--- src/rtl/c2sif_arb.sv ---
// c2sif_arb -- round-robin arbiter that connects NREQ scenario requesters to a
// single shared driver channel. It serves one transaction at a time through a
// four-phase handshake on both sides, and it has a watchdog on the downstream
// handshake.
//
// Ports
//   clk, rst                : clock, asynchronous active-low reset
//   up_req  / up_ack        : per-requester request / acknowledge levels
//   up_id / up_fn / up_wdata: packed request fields, slice i = requester i
//   up_rdata / up_ret       : response returned to the granted requester
//   dn_req  / dn_ack        : shared driver channel handshake
//   dn_id / dn_fn / dn_wdata: latched fields of the granted request
//   dn_rdata / dn_ret       : driver response fields
//   gnt                     : one-hot index of the requester being served
//   tmo_err                 : sticky downstream timeout flag
module c2sif_arb #(
    parameter int NREQ = 4,
    parameter int DW   = 32,
    parameter int IDW  = 8,
    parameter int FNW  = 8,
    parameter int TMO  = 255
) (
    input  logic                clk,
    input  logic                rst,
    input  logic [NREQ-1:0]     up_req,
    output logic [NREQ-1:0]     up_ack,
    input  logic [NREQ*IDW-1:0] up_id,
    input  logic [NREQ*FNW-1:0] up_fn,
    input  logic [NREQ*DW-1:0]  up_wdata,
    output logic [DW-1:0]       up_rdata,
    output logic [DW-1:0]       up_ret,
    output logic                dn_req,
    input  logic                dn_ack,
    output logic [IDW-1:0]      dn_id,
    output logic [FNW-1:0]      dn_fn,
    output logic [DW-1:0]       dn_wdata,
    input  logic [DW-1:0]       dn_rdata,
    input  logic [DW-1:0]       dn_ret,
    output logic [NREQ-1:0]     gnt,
    output logic                tmo_err
);

    localparam int IW = (NREQ > 1) ? $clog2(NREQ) : 1;
    localparam int CW = $clog2(TMO + 1);

    typedef enum logic [1:0] {IDLE, DREQ, DREL, UACK} state_t;

    state_t             state_reg, state_next;
    logic [IW-1:0]      idx_reg, idx_next;
    logic [IW-1:0]      last_reg, last_next;
    logic [CW-1:0]      cnt_reg, cnt_next;
    logic [NREQ-1:0]    up_ack_reg, up_ack_next;
    logic [NREQ-1:0]    gnt_reg, gnt_next;
    logic [DW-1:0]      up_rdata_reg, up_rdata_next;
    logic [DW-1:0]      up_ret_reg, up_ret_next;
    logic               dn_req_reg, dn_req_next;
    logic [IDW-1:0]     dn_id_reg, dn_id_next;
    logic [FNW-1:0]     dn_fn_reg, dn_fn_next;
    logic [DW-1:0]      dn_wdata_reg, dn_wdata_next;
    logic               tmo_err_reg, tmo_err_next;

    // Unpacked views of the packed request fields.
    logic [IDW-1:0] id_arr    [NREQ];
    logic [FNW-1:0] fn_arr    [NREQ];
    logic [DW-1:0]  wdata_arr [NREQ];

    genvar gi;
    generate
        for (gi = 0; gi < NREQ; gi++) begin : g_unpack
            assign id_arr[gi]    = up_id[gi*IDW +: IDW];
            assign fn_arr[gi]    = up_fn[gi*FNW +: FNW];
            assign wdata_arr[gi] = up_wdata[gi*DW +: DW];
        end
    endgenerate

    // Round-robin pick: scan from last+1 upward, wrapping, so the requester
    // that was served last has the lowest priority.
    logic          pick_found;
    logic [IW-1:0] pick_idx;
    int            cand;

    always_comb begin
        pick_found = 1'b0;
        pick_idx   = '0;
        cand       = 0;
        for (int k = 1; k <= NREQ; k++) begin
            cand = int'(last_reg) + k;
            if (cand >= NREQ) cand = cand - NREQ;
            if (!pick_found && up_req[cand]) begin
                pick_found = 1'b1;
                pick_idx   = cand[IW-1:0];
            end
        end
    end

    always_comb begin
        state_next    = state_reg;
        idx_next      = idx_reg;
        last_next     = last_reg;
        cnt_next      = cnt_reg;
        up_ack_next   = up_ack_reg;
        gnt_next      = gnt_reg;
        up_rdata_next = up_rdata_reg;
        up_ret_next   = up_ret_reg;
        dn_req_next   = dn_req_reg;
        dn_id_next    = dn_id_reg;
        dn_fn_next    = dn_fn_reg;
        dn_wdata_next = dn_wdata_reg;
        tmo_err_next  = tmo_err_reg;

        case (state_reg)
            IDLE: begin
                if (pick_found) begin
                    idx_next      = pick_idx;
                    gnt_next      = NREQ'(1) << pick_idx;
                    dn_id_next    = id_arr[pick_idx];
                    dn_fn_next    = fn_arr[pick_idx];
                    dn_wdata_next = wdata_arr[pick_idx];
                    dn_req_next   = 1'b1;
                    cnt_next      = '0;
                    state_next    = DREQ;
                end
            end
            DREQ: begin
                if (dn_ack) begin
                    up_rdata_next = dn_rdata;
                    up_ret_next   = dn_ret;
                    dn_req_next   = 1'b0;
                    cnt_next      = cnt_reg + 1'b1;
                    state_next    = DREL;
                end else if (cnt_reg == CW'(TMO - 1)) begin
                    dn_req_next   = 1'b0;
                    up_rdata_next = '0;
                    up_ret_next   = '1;
                    tmo_err_next  = 1'b1;
                    up_ack_next   = gnt_reg;
                    state_next    = UACK;
                end else begin
                    cnt_next = cnt_reg + 1'b1;
                end
            end
            DREL: begin
                // The watchdog keeps running here in case the driver never
                // releases its acknowledge.
                if (!dn_ack) begin
                    up_ack_next = gnt_reg;
                    state_next  = UACK;
                end else if (cnt_reg == CW'(TMO - 1)) begin
                    up_rdata_next = '0;
                    up_ret_next   = '1;
                    tmo_err_next  = 1'b1;
                    up_ack_next   = gnt_reg;
                    state_next    = UACK;
                end else begin
                    cnt_next = cnt_reg + 1'b1;
                end
            end
            UACK: begin
                // A requester that already dropped its request leaves after
                // exactly one cycle of acknowledge.
                if (!up_req[idx_reg]) begin
                    up_ack_next = '0;
                    gnt_next    = '0;
                    last_next   = idx_reg;
                    state_next  = IDLE;
                end
            end
            default: state_next = IDLE;
        endcase
    end

    always_ff @(posedge clk or negedge rst) begin
        if (!rst) begin
            state_reg    <= IDLE;
            idx_reg      <= '0;
            last_reg     <= IW'(NREQ - 1);
            cnt_reg      <= '0;
            up_ack_reg   <= '0;
            gnt_reg      <= '0;
            up_rdata_reg <= '0;
            up_ret_reg   <= '0;
            dn_req_reg   <= 1'b0;
            dn_id_reg    <= '0;
            dn_fn_reg    <= '0;
            dn_wdata_reg <= '0;
            tmo_err_reg  <= 1'b0;
        end else begin
            state_reg    <= state_next;
            idx_reg      <= idx_next;
            last_reg     <= last_next;
            cnt_reg      <= cnt_next;
            up_ack_reg   <= up_ack_next;
            gnt_reg      <= gnt_next;
            up_rdata_reg <= up_rdata_next;
            up_ret_reg   <= up_ret_next;
            dn_req_reg   <= dn_req_next;
            dn_id_reg    <= dn_id_next;
            dn_fn_reg    <= dn_fn_next;
            dn_wdata_reg <= dn_wdata_next;
            tmo_err_reg  <= tmo_err_next;
        end
    end

    assign up_ack   = up_ack_reg;
    assign gnt      = gnt_reg;
    assign up_rdata = up_rdata_reg;
    assign up_ret   = up_ret_reg;
    assign dn_req   = dn_req_reg;
    assign dn_id    = dn_id_reg;
    assign dn_fn    = dn_fn_reg;
    assign dn_wdata = dn_wdata_reg;
    assign tmo_err  = tmo_err_reg;

endmodule

--- config.mk ---
export PLATFORM = ihp-sg13g2
export DESIGN_NAME = c2sif_arb
export DESIGN_NICKNAME = d
export VERILOG_FILES = /design/src/rtl/c2sif_arb.sv
export SDC_FILE = /design/constraint.sdc
export NUM_CORES = 1
export LEC_CHECK = 0
export BUFFER_PORTS_ARGS = -buffer_cell sg13g2_buf_2
export CAP_MARGIN = 5
export CORE_ASPECT_RATIO = 1.25
export CORE_MARGIN = 30
export CORE_UTILIZATION = 40
export CTS_CLUSTER_DIAMETER = 150
export DETAILED_ROUTE_END_ITERATION = 8
export GPL_TIMING_DRIVEN = 0
export PLACE_DENSITY = 0.68
export SLEW_MARGIN = 25
export SYNTH_ARGS = -nofsm -noshare
export SYNTH_HDL_FRONTEND = slang
export SYNTH_SLANG_ARGS = --single-unit
--- constraint.sdc ---
create_clock -name clk -period 4 [get_ports clk]
set_clock_uncertainty 0.1 [all_clocks]
set_input_delay 0.8 -clock clk [delete_from_list [all_inputs] [get_ports clk]]
set_output_delay 0.8 -clock clk [all_outputs]
set_load 0.02 [all_outputs]
==> summary.txt, run 1 <==
Power
  • Total power draw: 7.11 mW
  • PwrDens: 346 mW/mm^2
  • Part of the power in registers: between 30% and 40%
  • Sw frac: 30.9%
  • Switching power: 2.20 mW
  • P_leak: 1140 nW
  • Pint: between 4 and 5 mW
  • Maximum VDD drop: 0.0151 V
  • Combinational share of power: 37.0%
  • Clock share of power: 24.1%

Setup path
  • Slowest CP cell: a21oi_1
  • WP data arrival: between 2000 and 3000 ps
  • Most used cell, CP: buf_1
  • Crit Path Class: input port to flop
  • Crit-path cells: buf_4, buf_8, buf_1, and2_1, o21ai_1, a21oi_1, buf_2, buf_1, buf_4, buf_1, nand2b_1, o21ai_1
  • R2R depth: 11
  • Critical R2R Launch: last_reg[1]
  • Setup slack, reg-to-reg: just under 2000 ps
  • Worst R2R End: dn_wdata[20]
  • Crit. End Element: flop
  • Worst Path Max Fanout: 8
  • Slowest stage delay, CP: 230 ps
  • CP Launch Type: input port
  • Setup crit end: dn_wdata[20]
  • Crit path launch: up_req[3]
  • CP required: just over 4000 ps

Clocking
  • Hold-fix buffers, CTS: 0
  • CTS resizes: 0
  • Worst-path clk slew: 30 ps
  • CTS buffer count: 49
  • Post-CTS setup buffers: 0
  • CTS tree: done
  • Root Buffer: buf_8
  • H-tree Lvls: 5
  • Clk Latency, worst-skew pair: 370 ps
  • Clock sinks: roughly 140
  • Clk buf depth: 3

Floorplanning
  • I/O pin total: 385
  • Initial core utilization: 40.8%
  • N_taps: 0
  • Placeable Area: 0.0364 sq mm
  • Row count: 56
  • Die ar.: 0.0639 sq mm
  • Die width: 232 um
  • Die Height: 275 um

Placed design
  • GPL Wtd Cong: about 0.63
  • Detailed placement HPWL: 42,100 um
  • Port Buffers: 379

Timing
  • Max-fanout violation count: 1
  • Tmin final: between 2000 and 2500 ps
  • RSZ-0062 raised after global routing: false
  • Slew @ Worst Pin: 308 ps
  • Slew Viols, Final: 0
  • Final Hold Viols: 0
  • Final setup viols: 0
  • Slew margin rel.: between 80 and 90%
  • Fmax: 0.419 GHz
  • Tcrit/Tclk final: 59.7%
  • Setup TNS: 0 ps

GRT
  • GRT Util Overall: 10.2%
  • Vias in the first global route: 9,146
  • First-pass GRT wire length: 71,700 um
  • GRT overflow: 0
  • Pin count of the biggest net entering global routing: 17
  • Initial antenna violation count: 0

Routing
  • DRC: 0
  • Routed len/inst: between 30 and 40 um
  • Antenna Nets Post-Route: 0
  • Detailed-router iteration count before antenna repair: 5
  • Wirelength, routed: 50,700 um
  • Drt via density: between 5 and 6
  • Initial drt markers: 544
  • Vias post-DR: 8,869

Layout
  • Ant. Diodes: 0
  • Net count, final: ~1,800
  • Commonest non-fill, non-tap cell in the layout: buf_2
  • Synth-to-layout area growth: 38.4%
  • Most frequent cells in the layout: buf_2 (398), buf_1 (143), dfrbpq_1 (136), a21oi_1 (124), nor2_1 (103)
  • Layout cell share with drive strength beyond 1: between 30% and 40%
  • # fillers: slightly above 2,000

Yosys
  • Netlist cell types: 34
  • Cell count after synthesis: 969
  • Avg Cell Area, Syn: 15.3 sq um
  • Yosys Warn Count: 1
  • Mapped Area: 0.0148 sq mm
  • Syn_nets: 1,232
  • #FFs+latches synth: 136
  • Seq/Total Area, Yosys: 44.9%

Hold path
  • Tightest Hold Check Type: flop to flop

Run status
  • Outcome: finished, violations left
  • Failing checks: fanout limit

Flow run
  • Maxcap violations: 0
## cell type report
cell class / instances / area [sq um] / share of cell area (%)
clock inverters: 8 / 43.5 / 0.212
flip-flops and latches: 136 / 6660 / 32.5
multi-input cells: 675 / 6820 / 33.2
plain buffers: 87 / 960 / 4.68
inverters: 71 / 392 / 1.91
clock buffers: 49 / 1500 / 7.33
repair buffers: 477 / 4150 / 20.2
## kinds of logic after synthesis
family                    Yosys count  share of synthesized area (%)
AOI/OAI and AO/OA                 341                           24.0
DFF                               136                           44.9
buffers and inverters             158                           9.11
xor gates and xnor gates            7                          0.685
and+or+nand+nor                   288                           16.3
muxes                              39                           4.91
## cell usage after synthesis, drive strengths merged
cell	number	area share, %
dfrbpq	136	45
a21oi	125	7.7
nor2	103	5.0
buf	87	6.5
a21o	81	6.9
inv	71	2.6
o21ai	71	4.3
and2	64	3.9
nand2	52	2.5
a22oi	48	3.5
mux2	38	4.6
nand2b	32	2.0
a221oi	16	1.6
and3	14	1.2
nand3	7	0.43
xor2	6	0.59
nor2b	4	0.27
nor4	3	0.29
or2	3	0.18
nand4	2	0.15
nor3	2	0.17
and4	1	0.098
mux4	1	0.26
or3	1	0.086
xnor2	1	0.098
## critical path, delay by kind of cell
family / cells / cell delay [ps]
buffers and inverters: 7 / 1100
AOI/OAI and AO/OA: 3 / 390
and+or+nand+nor: 2 / 240
## metal layers
metal   wire, um  GRT usage, %
Metal3     25100          17.8
Metal2     24000          23.2
Metal4      1560         0.304
Metal5         0             0
## stage by stage
stage | hold slack, ps | setup WS [ps] | instance area [sq um] | util, % | std cells
2_1_floorplan | 179 | 2020 | 14800 | - | 969
3_3_place_gp | 173 | 1010 | 18300 | 50.2 | 1348
3_5_place_dp | 177 | 1210 | 19000 | 52.2 | 1446
4_1_cts | 182 | 1600 | 20500 | 56.4 | 1503
5_1_grt | 199 | 1460 | 20500 | 56.4 | 1503
6_report | 182 | 1610 | 20500 | 56.4 | 1503
## how the worst min path moves through the flow
stage	from	to	slack, ps	cells after the start
global placement	up_ack[2]	up_ack[2]	170	2
CTS	up_ret[22]	up_ret[22]	180	2
global route	up_ret[1]	up_ret[1]	200	2
floorplan	idx_reg[1]	last_reg[1]	180	1
detailed placement	up_ret[26]	up_ret[26]	180	2
finish	up_ret[22]	up_ret[22]	180	2
## power groups by stage
| stage | combinational [mW] | clock, mW | sequential [mW] |
|---|---|---|---|
| 6_report | 2.63 | 1.71 | 2.76 |
| 5_1_grt | 2.86 | 1.80 | 2.81 |
| 4_1_cts | 2.64 | 1.73 | 2.77 |
| 3_5_place_dp | 2.63 | 0 | 2.78 |
| 3_3_place_gp | 2.48 | 0 | 2.77 |
| 2_1_floorplan | 1.31 | 0 | 3.03 |
Power figures use the tool's default switching activity.
==> run 2, diff against run 1 <==
--- a/config.mk
+++ b/config.mk
@@ -5,6 +5,7 @@
 export SDC_FILE = /design/constraint.sdc
 export NUM_CORES = 1
 export LEC_CHECK = 0
+export ABC_AREA = 1
 export BUFFER_PORTS_ARGS = -buffer_cell sg13g2_buf_2
 export CAP_MARGIN = 5
 export CORE_ASPECT_RATIO = 1.25
@@ -13,7 +14,7 @@
 export CTS_CLUSTER_DIAMETER = 150
 export DETAILED_ROUTE_END_ITERATION = 8
 export GPL_TIMING_DRIVEN = 0
-export PLACE_DENSITY = 0.68
+export PLACE_DENSITY = 0.69
 export SLEW_MARGIN = 25
 export SYNTH_ARGS = -nofsm -noshare
 export SYNTH_HDL_FRONTEND = slang
==> constraint.sdc (replaced) <==
create_clock -name clk -period 2.47 [get_ports clk]
set_clock_uncertainty 0.1 [all_clocks]
set_input_delay 0.494 -clock clk [delete_from_list [all_inputs] [get_ports clk]]
set_output_delay 0.494 -clock clk [all_outputs]
set_load 0.02 [all_outputs]
==> run 2 against run 1 <==
The flow still finishes with violations (fanout limit). Via count fell by 5.6%. Area after synthesis shrank 7.7%. Critical path depth is 6 higher. Design area fell by 6.0%. Synthesized cell count is 0.10% lower. Sequential share of layout area rose by 2.1 points. Worst hold slack improved by 4.9 ps. Core utilization grew 0.83 points. Critical endpoint is now dn_wdata[19]. Largest cell class is now sequential cells.
==> summary.txt, run 2 <==
Run status
  • Outcome: finished, violations left
  • Failing checks: fanout limit

Setup path
  • Crit. End Element: flop
  • WP data arrival: 2410 ps
  • Delay-heaviest family, CP: buffers and inverters
  • Worst R2R End: dn_wdata[19]
  • Slowest CP cell: buf_1
  • Worst path bufs/invs: 7
  • Most used cell, CP: nor2_2
  • Slowest stage delay, CP: 210 ps
  • Critical R2R Launch: last_reg[0]
  • Stages on worst setup path: 18
  • CP Launch Type: flop
  • R2R depth: 18
  • CP required: 2610 ps
  • Crit Path Class: flop to flop
  • Worst Path Max Fanout: 8
  • Setup slack, reg-to-reg: 200 ps
  • Crit-path cells: buf_8, buf_1, nor2_2, nor2_2, nand2_2, nand2_2, nor2_2, nand2_2, nand3_1, buf_2, nor2_2, buf_8, buf_1, buf_8, buf_1, a21oi_1, nor2b_1, nor2_1

Clocking
  • Clk buf depth: 3
  • H-tree Lvls: 5
  • CTS buffer count: between 40 and 50
  • Hold-fix buffers, CTS: 0
  • Worst-path clk slew: around 30 ps
  • Clk Latency, worst-skew pair: 360 ps
  • Clock sinks: 136
  • CTS tree: done
  • Root Buffer: buf_8

Hold path
  • Hold Crit Endpoint: up_rdata[15]
  • Hold path cells: 2
  • Tightest Hold Check Type: flop to flop
  • Critical hold path startpoint: up_rdata[15]

Yosys
  • Synth area leader: dfrbpq_1
  • Avg Cell Area, Syn: 14.1 sq um
  • Area share of the largest cell type after synthesis: 48.6%
  • Cell count after synthesis: approximately 970
  • Main synth FF type: dfrbpq_1
  • Largest family of logic cells by synthesized area: simple AND/OR/NAND/NOR gates
  • Synthesized-area fraction occupied by and/or/nand/nor cells: 32.3%
  • #FFs+latches synth: 136
  • Seq/Total Area, Yosys: between 40 and 50%
  • Most common cell in the netlist: nand3_1
  • Post-synthesis mux area share: 0%
  • Netlist cell types: 25
  • Compound-Gate Fraction of Synth Area: 8.87%
  • Mapped Area: 0.0137 sq mm
  • Syn_nets: 1,231
  • Xor/xnor share of the synthesized area: less than 1%
  • Yosys Warn Count: 1
  • Commonest cells in the netlist: nand3_1 (151), dfrbpq_1 (136), inv_1 (115), nand2_1 (111), nor2_1 (101)
  • Top post-synthesis cells by area: dfrbpq_1 (49%), nand3_1 (10%), nor2b_1 (6.3%), nand2_1 (5.9%), nor2_1 (5.4%)

Floorplanning
  • Initial core utilization: 40.6%
  • Placeable Area: ~0.034 sq mm
  • Row count: 54
  • Die Height: 267 um
  • I/O pin total: 385
  • N_taps: 0
  • Die ar.: about 0.06 sq mm
  • Die width: roughly 230 um

Timing
  • Final worst setup slack: 197 ps
  • Final setup viols: 0
  • RSZ-0062 raised after global routing: false
  • Slew Viols, Final: 0
  • Tcrit/Tclk final: 92.0%
  • Slew @ Worst Pin: 428 ps
  • Final Hold Viols: 0
  • Fmax: around 0.44 GHz
  • Max-fanout violation count: 1
  • Slew margin rel.: 82.9%
  • Tmin final: between 2000 and 2500 ps

Layout
  • Multi-input gate area: around 0.0057 sq mm
  • Synth-to-layout area growth: 40.9%
  • # fillers: around 1,900
  • Layout cell share with drive strength beyond 1: 34.1%
  • Ant. Diodes: 0
  • Reg area: ~0.0067 sq mm
  • Net count, final: 1,745
  • Commonest non-fill, non-tap cell in the layout: buf_2
  • Most frequent cells in the layout: buf_2 (413), nand3_1 (151), dfrbpq_1 (136), inv_1 (123), nand2_1 (111)

Routing
  • Wirelength, routed: 48,700 um
  • Routed len/inst: 32.7 um
  • Drt via density: about 5.6
  • Vias post-DR: 8,372
  • Antenna Nets Post-Route: 0
  • Detailed-router iteration count before antenna repair: 4
  • DRC: 0
  • Initial drt markers: ~470

GRT
  • Pin count of the biggest net entering global routing: 17
  • First-pass GRT wire length: 68,400 um
  • Vias in the first global route: 8,659
  • GRT Util Overall: 10.4%
  • GRT overflow: 0
  • Initial antenna violation count: 0

Flow run
  • Maxcap violations: 0

Placed design
  • Port Buffers: 384
  • Detailed placement HPWL: between 40,000 and 50,000 um
  • GPL Wtd Cong: ~0.65
  • Pre-CTS setup slack: 77.1 ps
-- run 2: how the worst max path moves through the flow --
stage,from,end,slack (ps)
floorplan,up_req[0],dn_fn[7],840
global placement,rst,up_rdata[14],-90
detailed placement,up_req[3],dn_wdata[16],80
CTS,last_reg[0],dn_wdata[16],140
global route,last_reg[0],dn_wdata[19],60
finish,last_reg[0],dn_wdata[19],200
-- run 2: worst register-to-register path, stage by stage (launching register included) --
cell and delay (ps):
dfrbpq_1 200, buf_8 90, buf_1 170, nor2_2 100, nor2_2 100, nand2_2 70, nand2_2 40, nor2_2 40
nand2_2 40, nand3_1 70, buf_2 130, nor2_2 90, buf_8 90, buf_1 210, buf_8 140, buf_1 190
a21oi_1 110, nor2b_1 100, nor2_1 60
-- run 2: kinds of logic (layout without fill, tap and decap cells) --
kind of cell / Yosys count / after routing
DFF: 136 / 136
xor gates and xnor gates: 4 / 4
and+or+nand+nor: 522 / 522
buffers and inverters: 179 / 699
AOI/OAI and AO/OA: 127 / 127
-- run 2: cell type report --
class	instances	area share [%]
clock buffers	49	7.79
plain buffers	62	3.59
multi-input cells	653	29.5
inverters	117	3.32
flip-flops and latches	136	34.5
clock inverters	8	0.226
repair buffers	463	21.0
-- run 2: metal layers --
| metal | GRT usage, % | vias up | wire length, um | part of all wire [%] |
|---|---|---|---|---|
| Metal3 | 19.1 | 209 | 25300 | 52 |
| Metal1 | - | 4255 | - | - |
| Metal5 | 0 | - | 0 | 0 |
| Metal2 | 22.6 | 3908 | 22100 | 45 |
| Metal4 | 0.179 | 0 | 1290 | 2.6 |
-- run 2: metrics by stage --
step / setup TNS, ps / hold slack (ps) / cells / area (sq um) / utilization, %
floorplan: 0 / 172 / 968 / 13700 / -
global placement: -7530 / 173 / 1352 / 17200 / 51.0
detailed placement: 0 / 182 / 1431 / 17800 / 52.7
CTS: 0 / 177 / 1488 / 19300 / 57.3
global route: 0 / 172 / 1488 / 19300 / 57.3
finish: 0 / 187 / 1488 / 19300 / 57.3
-- run 2: timing repair --
action / in CTS / in global routing
gates resized for setup: 0 / 1
endpoints found under the setup margin: 0 / 6
setup buffers: 0 / 0
Power of run 2 is not shown: default switching activity piles up to over one toggle a cycle in this logic, so the estimate is an artifact.
==> run 3, diff against run 2 <==
--- a/config.mk
+++ b/config.mk
@@ -11,6 +11,7 @@
 export CORE_ASPECT_RATIO = 1.25
 export CORE_MARGIN = 30
 export CORE_UTILIZATION = 40
+export CTS_BUF_LIST = sg13g2_buf_2 sg13g2_buf_4 sg13g2_buf_8
 export CTS_CLUSTER_DIAMETER = 150
 export DETAILED_ROUTE_END_ITERATION = 8
 export GPL_TIMING_DRIVEN = 0
==> run 3 against run 2 <==
The run still ends with fanout limit unresolved. First-iteration DRC count rose by 0.42%. Global-route usage barely moved. Wire length fell by 0.20%. Sequential share of layout area rose by 0.63 points. Non-clock buffer count did not move. Die area did not move. Core utilization fell by 1.0 points. Sequential cell count did not move. Critical path depth did not move. Worst setup slack improved by 7.5 ps. Design area fell by 1.8%. Critical path type unchanged.
==> summary.txt, run 3 (same netlist as run 2, synthesis figures left out) <==
Placed design
  • Detailed placement HPWL: roughly 41,000 um
  • Dpl cell area: between 0.015 and 0.02 sq mm
  • Pre-CTS setup slack: 77.1 ps
  • GPL Wtd Cong: between 0.6 and 0.7
  • Port Buffers: 384

Clocking
  • Clock sinks: 136
  • Hold-fix buffers, CTS: 0
  • Clk buf depth: 3
  • Clk Latency, worst-skew pair: 300 ps
  • CTS tree: done
  • Root Buffer: buf_8
  • Worst-path clk slew: 30 ps
  • H-tree Lvls: 5
  • CTS buffer count: 49

GRT
  • Initial antenna violation count: 0
  • First-pass GRT wire length: about 68,000 um
  • GRT overflow: 0
  • Vias in the first global route: 8,645
  • Pin count of the biggest net entering global routing: 17
  • GRT Util Overall: about a tenth

Routing
  • DRC: 0
  • Vias post-DR: 8,373
  • Initial drt markers: 476
  • Antenna Nets Post-Route: 0
  • Drt via density: 5.63
  • WL Metal3: 25,200 um
  • Metal4 WL: approximately 1300 um
  • Routed len/inst: roughly 33 um
  • Routed length on Metal2: 22,100 um
  • Wirelength, routed: 48,600 um
  • Highest routed layer: Metal5
  • Detailed-router iteration count before antenna repair: 4

Floorplanning
  • Row count: 54
  • N_taps: 0
  • Die Height: 267 um
  • I/O pin total: 385
  • Die ar.: 0.0602 sq mm
  • Initial core utilization: 40.6%
  • Die width: 226 um
  • Placeable Area: 0.0337 sq mm

Hold path
  • Tightest Hold Check Type: flop to flop
  • Hold path cells: 2

Timing
  • Max-fanout violation count: 1
  • Tcrit/Tclk final: 91.7%
  • Fmax: around 0.44 GHz
  • Final setup viols: 0
  • Slew margin rel.: between 80 and 90%
  • RSZ-0062 raised after global routing: false
  • Final worst setup slack: 205 ps
  • Slew @ Worst Pin: ~430 ps
  • Slew Viols, Final: 0
  • Final Hold Viols: 0
  • Tmin final: 2270 ps
  • WHS: 187 ps

Layout
  • Reg area: 0.00666 sq mm
  • Net count, final: 1,745
  • Most frequent cells in the layout: buf_2 (413), nand3_1 (151), dfrbpq_1 (136), inv_1 (123), nand2_1 (111)
  • Commonest non-fill, non-tap cell in the layout: buf_2
  • # fillers: 1,957
  • Post-route cell area: 0.0190 sq mm
  • Multi-input gate area: 0.00570 sq mm
  • Layout cell share with drive strength beyond 1: between 30% and 40%
  • Ant. Diodes: 0
  • Synth-to-layout area growth: 38.4%

Run status
  • Outcome: finished, violations left
  • Failing checks: fanout limit

Setup path
  • Crit-path cells: buf_8, buf_1, xor2_1, nand2_2, nand2_1, nand2_1, nand2_2, nand2_1, nand2_2, buf_8, buf_8, buf_1, buf_2, buf_1, nand3_1, nand3_1, nor2b_1, nor2_1
  • Slowest stage delay, CP: around 220 ps
  • Worst path bufs/invs: 7
  • CP Launch Type: flop
  • R2R depth: 18
  • Crit. End Element: flop
  • Delay-heaviest family, CP: buffers and inverters
  • Stages on worst setup path: 18
  • Slowest CP cell: buf_1
  • Worst Path Max Fanout: 8
  • WP data arrival: ~2300 ps
  • Crit Path Class: flop to flop
  • CP required: 2540 ps

Flow run
  • Maxcap violations: 0
## run 3: cell types whose count changed in the layout (fill, tap and decap cells not counted)
| cell | before | now |
|---|---|---|
| buf_8 | 43 | 59 |
| buf_16 | 16 | 0 |
## run 3: final timing paths
path	start	to	slack, ps
worst max-delay path	last_reg[0]	dn_wdata[25]	200
worst max register to register	last_reg[0]	dn_wdata[25]	200
min in group asynchronous	rst	up_ret[7]	630
worst min register to register	up_rdata[15]	up_rdata[15]	190
worst min-delay path	up_rdata[15]	up_rdata[15]	190
max in group asynchronous	rst	up_ret[29]	1020
## run 3: per-layer routing
| metal | global-route usage, % | vias to the layer above |
|---|---|---|
| Metal5 | 0 | - |
| Metal4 | 0.186 | 4 |
| Metal3 | 18.9 | 207 |
| Metal2 | 22.6 | 3903 |
| Metal1 | - | 4259 |
## run 3: what timing repair did
item                                   in CTS  in global routing
setup endpoints to repair                   0                  6
resized for setup                           0                  1
setup buffers                               0                  0
endpoints found under the hold margin       0                  0
## run 3: cell type report
type / count / share of cell area, %
clock inverter: 8 / 0.230
inverter: 117 / 3.38
timing repair buffer: 463 / 21.4
clock buffer: 49 / 6.10
buffer: 62 / 3.66
sequential: 136 / 35.1
multi-input combinational: 653 / 30.1
## run 3: through the flow
step	setup TNS [ps]	std cells	util, %
global placement	-7530	1352	51.0
global route	0	1488	56.2
floorplan	0	968	-
CTS	0	1488	56.2
finish	0	1488	56.2
detailed placement	0	1431	52.7
## run 3: tightest hold or removal path: stages, from the launching register on
cell	delay, ps
dfrbpq_1	170
nand2_1	40
o21ai_1	40
Power of run 3 is left out for the same reason.
